--- src/rtl/if_id_decode_if.sv ---
// -----------------------------------------------------------------------------
// if_id_decode_if
// Bundles the two valid/ready channels of the IF/ID stage:
//   fetch side   : in_valid, in_ready, instr_in, pc_in
//   execute side : out_valid, out_ready, pc_out and the decoded instruction
//                  fields (opcode, rs, rt, rd, shamt, funct, imm16, is_rtype)
// Modports:
//   slave  - the IF/ID stage itself (accepts fetch words, presents fields)
//   master - the surrounding pipeline (fetch drives, execute consumes)
// -----------------------------------------------------------------------------
interface if_id_decode_if #(
    parameter int PC_W = 32
);
    logic            in_valid;
    logic            in_ready;
    logic [31:0]     instr_in;
    logic [PC_W-1:0] pc_in;

    logic            out_valid;
    logic            out_ready;
    logic [PC_W-1:0] pc_out;
    logic [5:0]      opcode;
    logic [4:0]      rs;
    logic [4:0]      rt;
    logic [4:0]      rd;
    logic [4:0]      shamt;
    logic [5:0]      funct;
    logic [15:0]     imm16;
    logic            is_rtype;

    modport slave (
        input  in_valid, instr_in, pc_in, out_ready,
        output in_ready, out_valid, pc_out, opcode, rs, rt, rd, shamt, funct,
               imm16, is_rtype
    );

    modport master (
        output in_valid, instr_in, pc_in, out_ready,
        input  in_ready, out_valid, pc_out, opcode, rs, rt, rd, shamt, funct,
               imm16, is_rtype
    );
endinterface

--- src/rtl/if_id_decode.sv ---
// -----------------------------------------------------------------------------
// if_id_decode
// IF/ID pipeline stage. Buffers fetched instructions in a 2-entry skid buffer
// (head + skid) and presents the head entry split into its MIPS-style fields.
// in_ready and out_valid are decoded from the state register only, so there is
// no combinational path from out_ready to in_ready.
//
// Ports:
//   clk       in   rising-edge clock
//   rst_n     in   asynchronous active-low reset
//   flush     in   synchronous discard of all buffered instructions
//   bus       if_id_decode_if.slave (fetch and execute handshakes, fields)
//   perf_cnt  out  32-bit count of pops (only with DECODE_PERF_CNT_EN)
//
// Parameters:
//   PC_W       width of the PC carried with each instruction
//   NOP_INSTR  word loaded into both entries on reset and flush
//
// Configuration macro:
//   DECODE_PERF_CNT_EN  adds the perf_cnt port and its counter
// -----------------------------------------------------------------------------
module if_id_decode #(
    parameter int          PC_W      = 32,
    parameter logic [31:0] NOP_INSTR = 32'h0
) (
    input  logic          clk,
    input  logic          rst_n,
    input  logic          flush,
    if_id_decode_if.slave bus
`ifdef DECODE_PERF_CNT_EN
    ,
    output logic [31:0]   perf_cnt
`endif
);

    // State encodes the number of buffered entries.
    typedef enum logic [1:0] {
        EMPTY = 2'd0,
        ONE   = 2'd1,
        FULL  = 2'd2
    } state_e;

    state_e          state_q, state_d;
    logic [31:0]     head_q, skid_q;
    logic [PC_W-1:0] head_pc_q, skid_pc_q;

    logic push, pop;
    logic load_head_in, load_head_skid, load_skid;

    assign bus.in_ready  = (state_q != FULL);
    assign bus.out_valid = (state_q != EMPTY);

    assign push = bus.in_valid  & bus.in_ready;
    assign pop  = bus.out_valid & bus.out_ready;

    // NOTE: every signal written here gets a default first so no latch is inferred.
    always_comb begin
        state_d        = state_q;
        load_head_in   = 1'b0;
        load_head_skid = 1'b0;
        load_skid      = 1'b0;
        if (flush) begin
            state_d = EMPTY;
        end else begin
            unique case (state_q)
                EMPTY: begin
                    if (push) begin
                        load_head_in = 1'b1;
                        state_d      = ONE;
                    end
                end
                ONE: begin
                    if (push && !pop) begin
                        load_skid = 1'b1;
                        state_d   = FULL;
                    end else if (pop && !push) begin
                        state_d = EMPTY;
                    end else if (push && pop) begin
                        // Head leaves and the new word replaces it in place.
                        load_head_in = 1'b1;
                    end
                end
                FULL: begin
                    // in_ready is low here, so only a pop can happen.
                    if (pop) begin
                        load_head_skid = 1'b1;
                        state_d        = ONE;
                    end
                end
                default: state_d = EMPTY;
            endcase
        end
    end

    // NOTE: state registers use non-blocking assignments so every flop samples
    // the pre-edge value of its neighbours.
    always_ff @(posedge clk or negedge rst_n) begin
        if (!rst_n) state_q <= EMPTY;
        else        state_q <= state_d;
    end

    // NOTE: the data entries are reset too, because the field outputs are
    // visible (as the NOP decode) even while out_valid is low.
    always_ff @(posedge clk or negedge rst_n) begin
        if (!rst_n) begin
            head_q    <= NOP_INSTR;
            skid_q    <= NOP_INSTR;
            head_pc_q <= '0;
            skid_pc_q <= '0;
        end else if (flush) begin
            head_q    <= NOP_INSTR;
            skid_q    <= NOP_INSTR;
            head_pc_q <= '0;
            skid_pc_q <= '0;
        end else begin
            if (load_head_in) begin
                head_q    <= bus.instr_in;
                head_pc_q <= bus.pc_in;
            end else if (load_head_skid) begin
                head_q    <= skid_q;
                head_pc_q <= skid_pc_q;
            end
            if (load_skid) begin
                skid_q    <= bus.instr_in;
                skid_pc_q <= bus.pc_in;
            end
        end
    end

    // Field outputs are plain slices of the head entry.
    assign bus.pc_out   = head_pc_q;
    assign bus.opcode   = head_q[31:26];
    assign bus.rs       = head_q[25:21];
    assign bus.rt       = head_q[20:16];
    assign bus.rd       = head_q[15:11];
    assign bus.shamt    = head_q[10:6];
    assign bus.funct    = head_q[5:0];
    assign bus.imm16    = head_q[15:0];
    assign bus.is_rtype = (head_q[31:26] == 6'b0);

`ifdef DECODE_PERF_CNT_EN
    logic [31:0] perf_cnt_q;

    // Pops in a flush cycle are not counted; only rst_n clears the counter.
    always_ff @(posedge clk or negedge rst_n) begin
        if (!rst_n)            perf_cnt_q <= '0;
        else if (pop && !flush) perf_cnt_q <= perf_cnt_q + 32'd1;
    end

    assign perf_cnt = perf_cnt_q;
`endif

endmodule
--- src/flat_wrapper.sv ---
// flat-port wrapper written by rule: the top's interface ports become plain ports
module if_id_decode_flat 
#(
    parameter int          PC_W      = 32,
    parameter logic [31:0] NOP_INSTR = 32'h0
)
  (clk, rst_n, flush, bus_in_valid, bus_instr_in, bus_pc_in, bus_out_ready, bus_in_ready, bus_out_valid, bus_pc_out, bus_opcode, bus_rs, bus_rt, bus_rd, bus_shamt, bus_funct, bus_imm16, bus_is_rtype);
  if_id_decode_if #(.PC_W(PC_W)) bus_i ();
  input  logic clk;
  input  logic rst_n;
  input  logic flush;
  input wire logic [$bits(bus_i.in_valid)-1:0] bus_in_valid;
  input wire logic [$bits(bus_i.instr_in)-1:0] bus_instr_in;
  input wire logic [$bits(bus_i.pc_in)-1:0] bus_pc_in;
  input wire logic [$bits(bus_i.out_ready)-1:0] bus_out_ready;
  output wire logic [$bits(bus_i.in_ready)-1:0] bus_in_ready;
  output wire logic [$bits(bus_i.out_valid)-1:0] bus_out_valid;
  output wire logic [$bits(bus_i.pc_out)-1:0] bus_pc_out;
  output wire logic [$bits(bus_i.opcode)-1:0] bus_opcode;
  output wire logic [$bits(bus_i.rs)-1:0] bus_rs;
  output wire logic [$bits(bus_i.rt)-1:0] bus_rt;
  output wire logic [$bits(bus_i.rd)-1:0] bus_rd;
  output wire logic [$bits(bus_i.shamt)-1:0] bus_shamt;
  output wire logic [$bits(bus_i.funct)-1:0] bus_funct;
  output wire logic [$bits(bus_i.imm16)-1:0] bus_imm16;
  output wire logic [$bits(bus_i.is_rtype)-1:0] bus_is_rtype;
  assign bus_i.in_valid = bus_in_valid;
  assign bus_i.instr_in = bus_instr_in;
  assign bus_i.pc_in = bus_pc_in;
  assign bus_i.out_ready = bus_out_ready;
  assign bus_in_ready = bus_i.in_ready;
  assign bus_out_valid = bus_i.out_valid;
  assign bus_pc_out = bus_i.pc_out;
  assign bus_opcode = bus_i.opcode;
  assign bus_rs = bus_i.rs;
  assign bus_rt = bus_i.rt;
  assign bus_rd = bus_i.rd;
  assign bus_shamt = bus_i.shamt;
  assign bus_funct = bus_i.funct;
  assign bus_imm16 = bus_i.imm16;
  assign bus_is_rtype = bus_i.is_rtype;
  if_id_decode #(.PC_W(PC_W), .NOP_INSTR(NOP_INSTR)) u_core (.clk(clk), .rst_n(rst_n), .flush(flush), .bus(bus_i));
endmodule
--- config.mk ---
export PLATFORM = ihp-sg13g2
export DESIGN_NAME = if_id_decode_flat
export DESIGN_NICKNAME = d
export VERILOG_FILES = /design/src/rtl/if_id_decode_if.sv /design/src/rtl/if_id_decode.sv /design/src/flat_wrapper.sv
export SDC_FILE = /design/constraint.sdc
export NUM_CORES = 1
export LEC_CHECK = 0
export ABC_AREA = 1
export BUFFER_PORTS_ARGS = -buffer_cell sg13g2_buf_2
export CAP_MARGIN = 20
export CELL_PAD_IN_SITES_DETAIL_PLACEMENT = 1
export CELL_PAD_IN_SITES_GLOBAL_PLACEMENT = 1
export CORE_UTILIZATION = 30
export CTS_BUF_LIST = sg13g2_buf_16
export DETAILED_ROUTE_END_ITERATION = 10
export PLACE_DENSITY = 0.7
export SLEW_MARGIN = 15
export SYNTH_ARGS = -nofsm -noshare
export SYNTH_HDL_FRONTEND = slang
export SYNTH_SLANG_ARGS = --single-unit
--- constraint.sdc ---
create_clock -name clk -period 1.4 [get_ports clk]
set_input_delay 0.14 -clock clk [delete_from_list [all_inputs] [get_ports clk]]
set_output_delay 0.14 -clock clk [all_outputs]
set_load 0.01 [all_outputs]
==> run summary, run 1 <==
Worst skew pair latency - 0.28 ns
Grt total ovfl - 0
CP bufs+invs - 3
Post-synthesis mux area share - 0%
Max-fanout violation count - 1
First-pass GRT wire length - 44240 µm
Row count - 52
Critical path class - flop to flop
Max stage delay on crit path - 0.24 ns
Leak - 1.523 µW
# DRC - 0
WL/cell - 28.70 µm
Critical Path End - u_core.bus.pc_out[6]
Final Util - 39.38%
Critical path origin - u_core.state_q[1]
Violated checks - fanout limit
Slew Limit Fails - 0
Post-synthesis simple-gate area fraction - 31.14%
Layout cell share with drive strength beyond 1 - 23.65%
R2R Path End - u_core.bus.pc_out[6]
Family with the most delay on the worst path - simple AND/OR/NAND/NOR gates
Worst r2r src - u_core.state_q[1]
Critical Path End Type - flop
Register area - 6369 µm²
Xor and xnor area share after synthesis - 0%
Synth cell types - 19
CTS tree - done
Min-Delay Path Class - primary input to flop
Tightest Pin Transition - 0.2259 ns
Top post-synthesis cells by count - nand2_1, nand3_1, dfrbpq_1
Crit path DAT - 1.43 ns
Area of the multi-input gates - 4394 µm²
Post-synth top area share - 52.37%
Total CTS buffers - 49
Pre-Repair DR Iteration Count - 4
Global-route usage over all layers - 6.873%
Status - finished with violations
Reg2Reg Depth - 9
Clk buf depth - 3
Largest net degree at the start of global routing - 17
RSZ-0062 raised after global routing - false
Antenna viol nets, final - 0
Post-Syn Instances - 749
Final WL - 28750 µm
Crit path depth - 9
Largest family of logic cells by synthesized area - simple AND/OR/NAND/NOR gates
Slew Limit Headroom - 90.99%
Largest cells by area after synthesis - dfrbpq_1, nand2_1, nand3_1
Vias in the first global route - 6300
Most used cell, CP - nand2_1
1st-iter DRT viols - 229
Sinks on Clock Net - 130
Die area - 55850 µm²
Crit path max fanout - 8
Initial Util - 30.83%
H-tree levels - 5
Min cycle time layout - 1.271 ns
Vias - 5665
Antenna Cells - 0
YS warnings - 1
R2R setup slack - 0.13 ns
CP Launch Type - flop
Compound-Gate Fraction of Synth Area - 4.999%
Initial antenna violation count - 0
Setup TNS - 0 ns
Clock root buffer master - buf_16
Combinational share of power - 7.8%
Synthesized area - 12160 µm²
Clk slew on worst S/H paths - 0.02 ns
CP required - 1.56 ns
Die Width - 236.3 µm
Final period utilization - 90.78%
Final hold viol count - 0
Routability cong. - 0.4802
Die H - 236.3 µm
Max Clock Skew - 0.002968 ns
Hold Path Cell Cnt - 3
Vias per inst - 5.654
Worst VDD drop - 18790 µV
Worst path cell trace - nor2_2 > nand3_1 > buf_2 > nand2_1 > buf_4 > buf_2 > nand2_1 > nand3_1 > nand2_1
Layout area overhead - 27.71%
Syn Nets - 818
Sequential power share - 41.3%
Fillers - 2751
Max-cap viol count - 0
IO Port Bufs - 151
Core ar. - 39440 µm²
Tap cells - 0
Register bit total from synthesis - 130
Final setup fails - 0
Top FF cell, synth - dfrbpq_1
Slowest CP cell - dfrbpq_1
Mean Syn Cell Area - 16.24 µm²
Power per Cell Area - 855.9 nW/µm²
Switch Pwr - 2398 µW
Yosys top cell by area - dfrbpq_1
Clk network pwr share - 50.9%
Most frequent cell after synthesis - nand2_1
Power Internal - 10890 µW
Seq/Total Area, Yosys - 52.37%
Layout Nets - 1071
I/O pin count - 152
Dpl hpwl - 22190 µm
Switching Fraction - 18.04%
Fmax - 0.7868 GHz
==> how the worst min path moves through the flow <==
stage	start	endpoint	slack (ns)
final	bus_instr_in[19]	u_core.skid_q[19]	0.05
after floorplan	flush	u_core.state_q[0]	0.23
after global routing	bus_instr_in[25]	u_core.skid_q[25]	0.02
after global placement	u_core.head_q[19]	u_core.head_q[19]	0.28
after detailed placement	u_core.head_q[23]	u_core.head_q[23]	0.29
after CTS	bus_instr_in[25]	u_core.skid_q[25]	0.02
==> state kept, by name (all words and copies together), names as in the netlist <==
name and count:
u_core.state_q 2, u_core.skid_q 32, u_core.skid_pc_q 32, u_core.bus.pc_out 32
u_core.head_q 32
==> worst min-delay path: cells and delay by family <==
kind            cells  cell delay (ns)
buf+inv             1             0.06
simple gates        1             0.05
compound gates      1             0.05
==> cell families (layout without fill, tap and decap cells) <==
| logic type | count (synthesis) | after routing |
|---|---|---|
| AO/OA/AOI/OAI | 67 | 67 |
| flip-flops | 130 | 130 |
| buffers and inverters | 83 | 336 |
| AND/OR/NAND/NOR | 469 | 469 |
==> what timing repair did <==
item	in CTS	in global routing
resized for setup	0	3
endpoints found under the setup margin	0	10
setup buffers	0	0
endpoints found under the hold margin	0	0
hold buffers	0	0
==> power by group through the flow <==
stage	registers (µW)	logic, µW	clock network [µW]
6_report	5490	1040	6760
5_1_grt	5510	1180	7030
4_1_cts	5490	1070	6840
3_5_place_dp	5520	1060	0
3_3_place_gp	5520	1040	0
2_1_floorplan	5540	661	0
==> metal layers <==
metal   vias up  track usage (%)  routed length [µm]
Metal1     3039                -                   -
Metal2     2585            17.66               16650
Metal3       41            10.52               11920
Metal4        0                0                 184
Metal5        -                0                   0
==> cells in the final DEF, fill, tap and decap left out, drive strengths merged <==
cell	netlist	routed
inv	8	10
nor2	1	1
a21oi	3	3
nand3	135	135
dfrbpq	130	130
buf	75	326
o21ai	64	64
nand2b	64	64
nor3	2	2
or4	1	1
nand4	1	1
nand2	265	265
==> layout make-up <==
type,instances,share of cell area [%]
Sequential cell,130,41.01
Multi-Input combinational cell,536,28.30
Timing Repair Buffer,277,15.91
Clock buffer,49,14.31
Inverter,8,0.3972
Clock inverter,2,0.07010
==> stage by stage <==
step / instance area (µm²) / instances / hold WS, ns / setup slack (ns) / total power, µW
after floorplan: 12160 / 749 / 0.2341 / 0.4280 / 6198
after global placement: 13280 / 950 / 0.2822 / 0.1289 / 6558
after detailed placement: 13290 / 951 / 0.2852 / 0.06636 / 6583
after CTS: 15520 / 1002 / 0.01532 / 0.06591 / 13400
after global routing: 15530 / 1002 / 0.01938 / 0.005831 / 13720
final: 15530 / 1002 / 0.04982 / 0.1291 / 13290
Power figures use the tool's default switching activity.
==> inputs of run 2 (changes only) <==
--- a/config.mk
+++ b/config.mk
@@ -7,3 +7,2 @@
 export LEC_CHECK = 0
-export ABC_AREA = 1
 export BUFFER_PORTS_ARGS = -buffer_cell sg13g2_buf_2
@@ -15,3 +14,3 @@
 export DETAILED_ROUTE_END_ITERATION = 10
-export PLACE_DENSITY = 0.7
+export PLACE_DENSITY = 0.69
 export SLEW_MARGIN = 15
--- a/constraint.sdc
+++ b/constraint.sdc
@@ -3,2 +3,2 @@
 set_output_delay 0.14 -clock clk [all_outputs]
-set_load 0.01 [all_outputs]
+set_load 0.02 [all_outputs]
==> run 2 against run 1 <==
Against the previous run: the run still ends with fanout limit unresolved; power down 2.5%; combinational power is 16% lower; routed wire length is 12% higher; worst setup slack worse by 0.020 ns; sequential share of layout area is 3.2 points lower; register-to-register slack about the same; area after synthesis increased by 6.7%; first-iteration DRC count grew 45%; die area up 5.7%; maximum frequency fell by 1.6%; clock power hardly changed; global-route usage rose by 0.40 points.
==> run summary, run 2 <==
Slew Limit Fails - 0 (unchanged)
Seq/Total Area, Yosys - 49.08% (-3.3 points)
Top FF cell, synth - dfrbpq_1
Most common cell after layout, fill and taps aside - buf_2
Layout cell share with drive strength beyond 1 - 24.15% (+0.50 points)
Tightest Pin Transition - 0.2674 ns (+0.04152 ns)
Final hold slack - 0.05703 ns (+0.007212 ns)
Die area - 59040 µm² (+5.7%)
Min cycle time layout - 1.291 ns (+0.02050 ns)
Final period utilization - 92.25% (+1.5 points)
CTS tree - done
Fillers - 2871 (+4.4%)
Row count - 54 (+3.8%)
Register bit total from synthesis - 130 (unchanged)
I/O pin count - 152 (unchanged)
Vias - 6272 (+11%)
CP bufs+invs - 4 (+1)
Post-Syn Instances - 700 (-6.5%)
CP Launch Type - flop
RSZ-0062 raised after global routing - false
R2R setup slack - 0.14 ns (about the same)
Sinks on Clock Net - 130 (unchanged)
Power per Cell Area - 769.4 nW/µm² (-10%)
Hold Path Cell Cnt - 2 (-1)
Routability cong. - 0.5013 (+4.4%)
YS warnings - 1 (unchanged)
Slew Limit Headroom - 89.33% (-1.7 points)
Crit path max fanout - 8 (unchanged)
Vias per inst - 6.473 (+14%)
Worst skew pair latency - 0.28 ns (about the same)
Post-synth top area share - 49.08% (-3.3 points)
Core ar. - 42330 µm² (+7.3%)
IO Port Bufs - 151 (unchanged)
Worst r2r src - u_core.state_q[0]
Reg2Reg Depth - 5 (-4)
Vias in the first global route - 6932 (+10%)
R2R Path End - u_core.skid_q[3]
Initial Util - 30.66% (-0.18 points)
Total CTS buffers - 49 (unchanged)
Status - finished with violations
Final WL - 32230 µm (+12%)
Critical path class - flop to output pin
Die Width - 243.0 µm (+2.8%)
Setup TNS - 0 ns (unchanged)
Max stage delay on crit path - 0.24 ns (about the same)
Synthesized area - 12980 µm² (+6.7%)
Final hold viol count - 0 (unchanged)
Clock root buffer master - buf_16
Antenna viol nets, final - 0 (unchanged)
Largest net degree at the start of global routing - 17 (unchanged)
Worst hold start - bus_pc_in[9]
Critical Path End Type - output pin
Family with the most delay on the worst path - buffers and inverters
First-pass GRT wire length - 49860 µm (+13%)
Grt total ovfl - 0 (unchanged)
Worst path cell trace - nor2b_2 > buf_4 > buf_1 > inv_1 > buf_2
Leak - 1.634 µW (+7.3%)
Most frequent cells in the layout - buf_2, buf_1, dfrbpq_1, nand2b_1, nor2b_1
WL/cell - 33.26 µm (+16%)
End of the worst hold path - u_core.skid_pc_q[9]
Layout area overhead - 29.80%
CP required - 1.26 ns (-0.30 ns)
Min-Delay Path Class - primary input to flop
Antenna Cells - 0 (unchanged)
Pre-Repair DR Iteration Count - 4 (unchanged)
Largest cells by area after synthesis - dfrbpq_1, mux2_1, a221oi_1
Most frequent cell after synthesis - dfrbpq_1
Clk slew on worst S/H paths - 0.02 ns (about the same)
Initial antenna violation count - 0 (unchanged)
Synth cell types - 21 (+2)
# DRC - 0 (unchanged)
Clk buf depth - 3 (unchanged)
Mean Syn Cell Area - 18.54 µm² (+14%)
Max-cap viol count - 0 (unchanged)
1st-iter DRT viols - 332 (+45%)
Slowest CP cell - dfrbpq_1
Fmax - 0.7743 GHz (-1.6%)
Max-fanout violation count - 1 (unchanged)
Post-CTS Repair Setup Buffers - 0 (unchanged)
Dpl hpwl - 24320 µm (+9.6%)
Crit path DAT - 1.15 ns (-0.28 ns)
Top post-synthesis cells by count - dfrbpq_1, nor2b_1, nand2b_1
Die H - 243.0 µm (+2.8%)
Syn Nets - 769 (-6.0%)
Worst VDD drop - 7350 µV (-61%)
Yosys top cell by area - dfrbpq_1
Violated checks - fanout limit
Layout Nets - 1038 (-3.1%)
Max Clock Skew - 0.004663 ns (+0.001695 ns)
Final setup fails - 0 (unchanged)
Global-route usage over all layers - 7.270% (+0.40 points)
Tap cells - 0 (unchanged)
H-tree levels - 5 (unchanged)
-- run 2: cell count changes in the layout (fill, tap and decap cells not counted), sizes merged, moves of 64 or more --
cell and change:
a221oi +64, mux2 +64, nand2 -265, nand3 -71, nand3b +64, nor2b +67
-- run 2: report_power, final --
part / total (µW) / switching, µW / internal (µW)
combinational: 869 / 511 / 358
clock: 6780 / 1720 / 5060
sequential: 5310 / 60.3 / 5250
total: 13000 / 2290 / 10700
-- run 2: worst max path at each step --
stage / startpoint / end / slack, ns / cells past startpoint
finish: u_core.state_q[1] / bus_in_ready / 0.11 / 5
detailed placement: u_core.state_q[1] / u_core.head_q[26] / 0.11 / 6
global route: u_core.state_q[1] / bus_in_ready / 0.01 / 5
global placement: bus_in_valid / u_core.head_q[26] / 0.13 / 6
floorplan: bus_out_ready / u_core.skid_q[12] / 0.41 / 7
CTS: u_core.state_q[1] / bus_in_ready / 0.07 / 5
-- run 2: per-stage QoR --
| step | util [%] | setup WS, ns | cell area, µm² | std cells | total power, µW |
|---|---|---|---|---|---|
| after global placement | 34.48 | 0.1257 | 14600 | 918 | 6204 |
| after floorplan | - | 0.4094 | 12980 | 700 | 5800 |
| after global routing | 39.79 | 0.01349 | 16840 | 969 | 13290 |
| final | 39.79 | 0.1086 | 16840 | 969 | 12960 |
| after detailed placement | 34.48 | 0.1086 | 14600 | 918 | 6215 |
| after CTS | 39.77 | 0.06815 | 16830 | 969 | 13010 |
-- run 2: logic make-up after synthesis --
kind of cell	Yosys count	share of synthesized area, %
simple gates	329	25.82
flops	130	49.08
buf+inv	109	8.669
compound gates	67	7.369
mux	64	8.949
xor+xnor	1	0.1119
-- run 2: what timing repair did --
item | in CTS | in global routing
hold buffers | 0 | 0
resized for setup | 1 | 3
setup endpoints to repair | 1 | 2
-- run 2: final cells by class --
| type | instances | area [µm²] | share of cell area, % |
|---|---|---|---|
| flip-flops and latches | 130 | 6369 | 37.81 |
| multi-input cells | 461 | 5490 | 32.60 |
| repair buffers | 323 | 2729 | 16.20 |
| clock buffers | 49 | 2223 | 13.20 |
| inverters | 4 | 21.77 | 0.1293 |
| clock inverters | 2 | 10.89 | 0.06463 |
-- run 2: worst reg2reg max path, delay by kind of cell (launching register included) --
family                 cells  stage delay, ns
buffers and inverters      2            0.40
flip-flops                 1            0.23
multiplexers               1            0.19
AND/OR/NAND/NOR            2            0.32
-- run 2: routing by layer --
metal,up-vias,global-route usage (%),wire [µm]
Metal5,-,0,0
Metal1,3218,-,-
Metal4,0,0,419
Metal3,92,11.95,14900
Metal2,2962,17.66,16920
==> inputs of run 3 (changes only) <==
--- a/config.mk
+++ b/config.mk
@@ -12,3 +12,2 @@
 export CORE_UTILIZATION = 30
-export CTS_BUF_LIST = sg13g2_buf_16
 export DETAILED_ROUTE_END_ITERATION = 10
==> constraint.sdc (replaced) <==
create_clock -name clk -period 1.4 [get_ports clk]
set_input_delay 0.07 -clock clk [delete_from_list [all_inputs] [get_ports clk]]
set_output_delay 0.07 -clock clk [all_outputs]
set_load 0.02 [all_outputs]
==> run 3 against run 2 <==
Against the previous run: design area is 2.7% higher; the run still ends with fanout limit unresolved; combinational power rose by 14%; maximum frequency increased by 0.45%; critical endpoint unchanged.
==> run summary, run 3 (synthesized netlist as in run 2, its figures left out) <==
Max Clock Skew - 0.006385 ns (+0.001721 ns)
Initial antenna violation count - 0 (unchanged)
Final setup fails - 0 (unchanged)
WL/cell - 31.58 µm (-5.1%)
Most frequent cells in the layout - buf_2, buf_1, dfrbpq_1, nor2b_1, dlygate4sd3_1
CTS tree - done
Crit path DAT - 1.22 ns (+0.07 ns)
Initial Util - 30.66% (unchanged)
Worst hold start - bus_out_ready
CP Launch Type - flop
Antenna viol nets, final - 0 (unchanged)
Max-fanout violation count - 1 (unchanged)
Worst VDD drop - 4143 µV (-44%)
Area of the multi-input gates - 5487 µm² (about the same)
Critical Path End Type - output pin
Leak - 1.611 µW (-1.4%)
RSZ-0062 raised after global routing - false
Total Power - 11120 µW (-14%)
Crit path max fanout - 8 (unchanged)
Final WL - 32780 µm (+1.7%)
Slew Limit Headroom - 90.63% (+1.3 points)
Status - finished with violations
IO Port Bufs - 151 (unchanged)
Setup TNS - 0 ns (unchanged)
Tightest Pin Transition - 0.2349 ns (-0.03251 ns)
Global-route usage over all layers - 7.352% (+0.082 points)
Total CTS buffers - 49 (unchanged)
Clock root buffer master - buf_8
Post-CTS Repair Setup Buffers - 0 (unchanged)
Core ar. - 42330 µm² (unchanged)
Grt total ovfl - 0 (unchanged)
Layout Nets - 1107 (+6.6%)
Worst r2r src - u_core.state_q[0]
Sinks on Clock Net - 130 (unchanged)
Vias per inst - 6.295 (-2.7%)
Max-cap viol count - 0 (unchanged)
Clk buf depth - 3 (unchanged)
Critical path class - flop to output pin
CP required - 1.33 ns (+0.07 ns)
# DRC - 0 (unchanged)
Final hold viol count - 0 (unchanged)
I/O pin count - 152 (unchanged)
Dpl hpwl - 24450 µm (+0.56%)
First-pass GRT wire length - 50340 µm (+0.97%)
Vias - 6534 (+4.2%)
Largest net degree at the start of global routing - 17 (unchanged)
Fmax - 0.7778 GHz (+0.45%)
Violated checks - fanout limit
Antenna Cells - 0 (unchanged)
Slew Limit Fails - 0 (unchanged)
Layout cell share with drive strength beyond 1 - 22.83% (-1.3 points)
Die Width - 243.0 µm (unchanged)
Min cycle time layout - 1.286 ns (-0.005728 ns)
Layout area overhead - 33.29%
Vias in the first global route - 7075 (+2.1%)
H-tree levels - 5 (unchanged)
1st-iter DRT viols - 413 (+24%)
Row count - 54 (unchanged)
Register area - 6369 µm² (unchanged)
Final period utilization - 91.84% (-0.41 points)
Fillers - 2843 (-0.98%)
Min-Delay Path Class - primary input to flop
Tap cells - 0 (unchanged)
Routability cong. - 0.5047 (+0.68%)
Most common cell after layout, fill and taps aside - buf_2
Worst skew pair latency - 0.37 ns (+0.09 ns)
Critical path origin - u_core.state_q[1]
Pre-Repair DR Iteration Count - 4 (unchanged)
Die area - 59040 µm² (unchanged)
Power per Cell Area - 642.8 nW/µm² (-16%)
Die H - 243.0 µm (unchanged)
Clk slew on worst S/H paths - 0.03 ns (about the same)
==> run 3: cell types whose count changed in the layout (fill, tap and decap cells not counted) <==
cell / change
buf_1: -1
nor2b_1: +1
buf_8: +37
buf_4: +2
dlygate4sd3_1: +66
buf_16: -33
nor2b_2: -1
buf_2: -2
==> run 3: metal layers <==
metal,global-route usage [%],up-vias,wire [µm]
Metal2,17.73,3080,17270
Metal3,12.18,88,15190
Metal1,-,3364,-
Metal5,0,-,3
Metal4,0,2,319
==> run 3: power breakdown <==
part           internal (µW)  switching [µW]
sequential              5240            59.8
combinational            463             525
clock                   3390            1440
total                   9090            2020
==> run 3: timing repair <==
item,CTS,global route
setup endpoints to repair,1,9
endpoints found under the hold margin,130,0
hold buffers,66,0
resized for setup,1,3
==> run 3: cell type report <==
class | count | area share, %
sequential | 130 | 36.82
clock inverter | 2 | 0.06294
multi-input combinational | 461 | 31.72
inverter | 4 | 0.1259
timing repair buffer | 392 | 22.57
clock buffer | 49 | 8.696
==> run 3: worst paths after layout <==
kind                                         end  slack, ns  cells past startpoint
max                                 bus_in_ready       0.11                      6
min                            u_core.state_q[1]       0.07                      3
max reg2reg                u_core.bus.pc_out[24]       0.13                      6
min reg2reg                    u_core.state_q[0]       0.37                      2
max in group asynchronous       u_core.head_q[7]       0.56                      4
min in group asynchronous      u_core.skid_q[26]       0.37                      2
==> run 3: per-stage QoR <==
stage / worst slack [ns] / hold WS [ns] / instance area [µm²] / std cells / util (%)
floorplan: 0.4349 / 0.1670 / 12980 / 700 / -
global placement: 0.1949 / 0.2729 / 14690 / 921 / 34.71
detailed placement: 0.09236 / 0.2709 / 14690 / 921 / 34.71
CTS: 0.03922 / 0.07584 / 17290 / 1038 / 40.84
global route: 0.01742 / 0.09084 / 17300 / 1038 / 40.87
finish: 0.1143 / 0.06789 / 17300 / 1038 / 40.87
==> run 3: worst max-delay path, cell delays in order, from the launching register on <==
cell      delay (ns)
dfrbpq_1        0.22
nor2b_2         0.16
buf_8           0.11
buf_2           0.11
buf_1           0.11
inv_1           0.04
buf_2           0.09
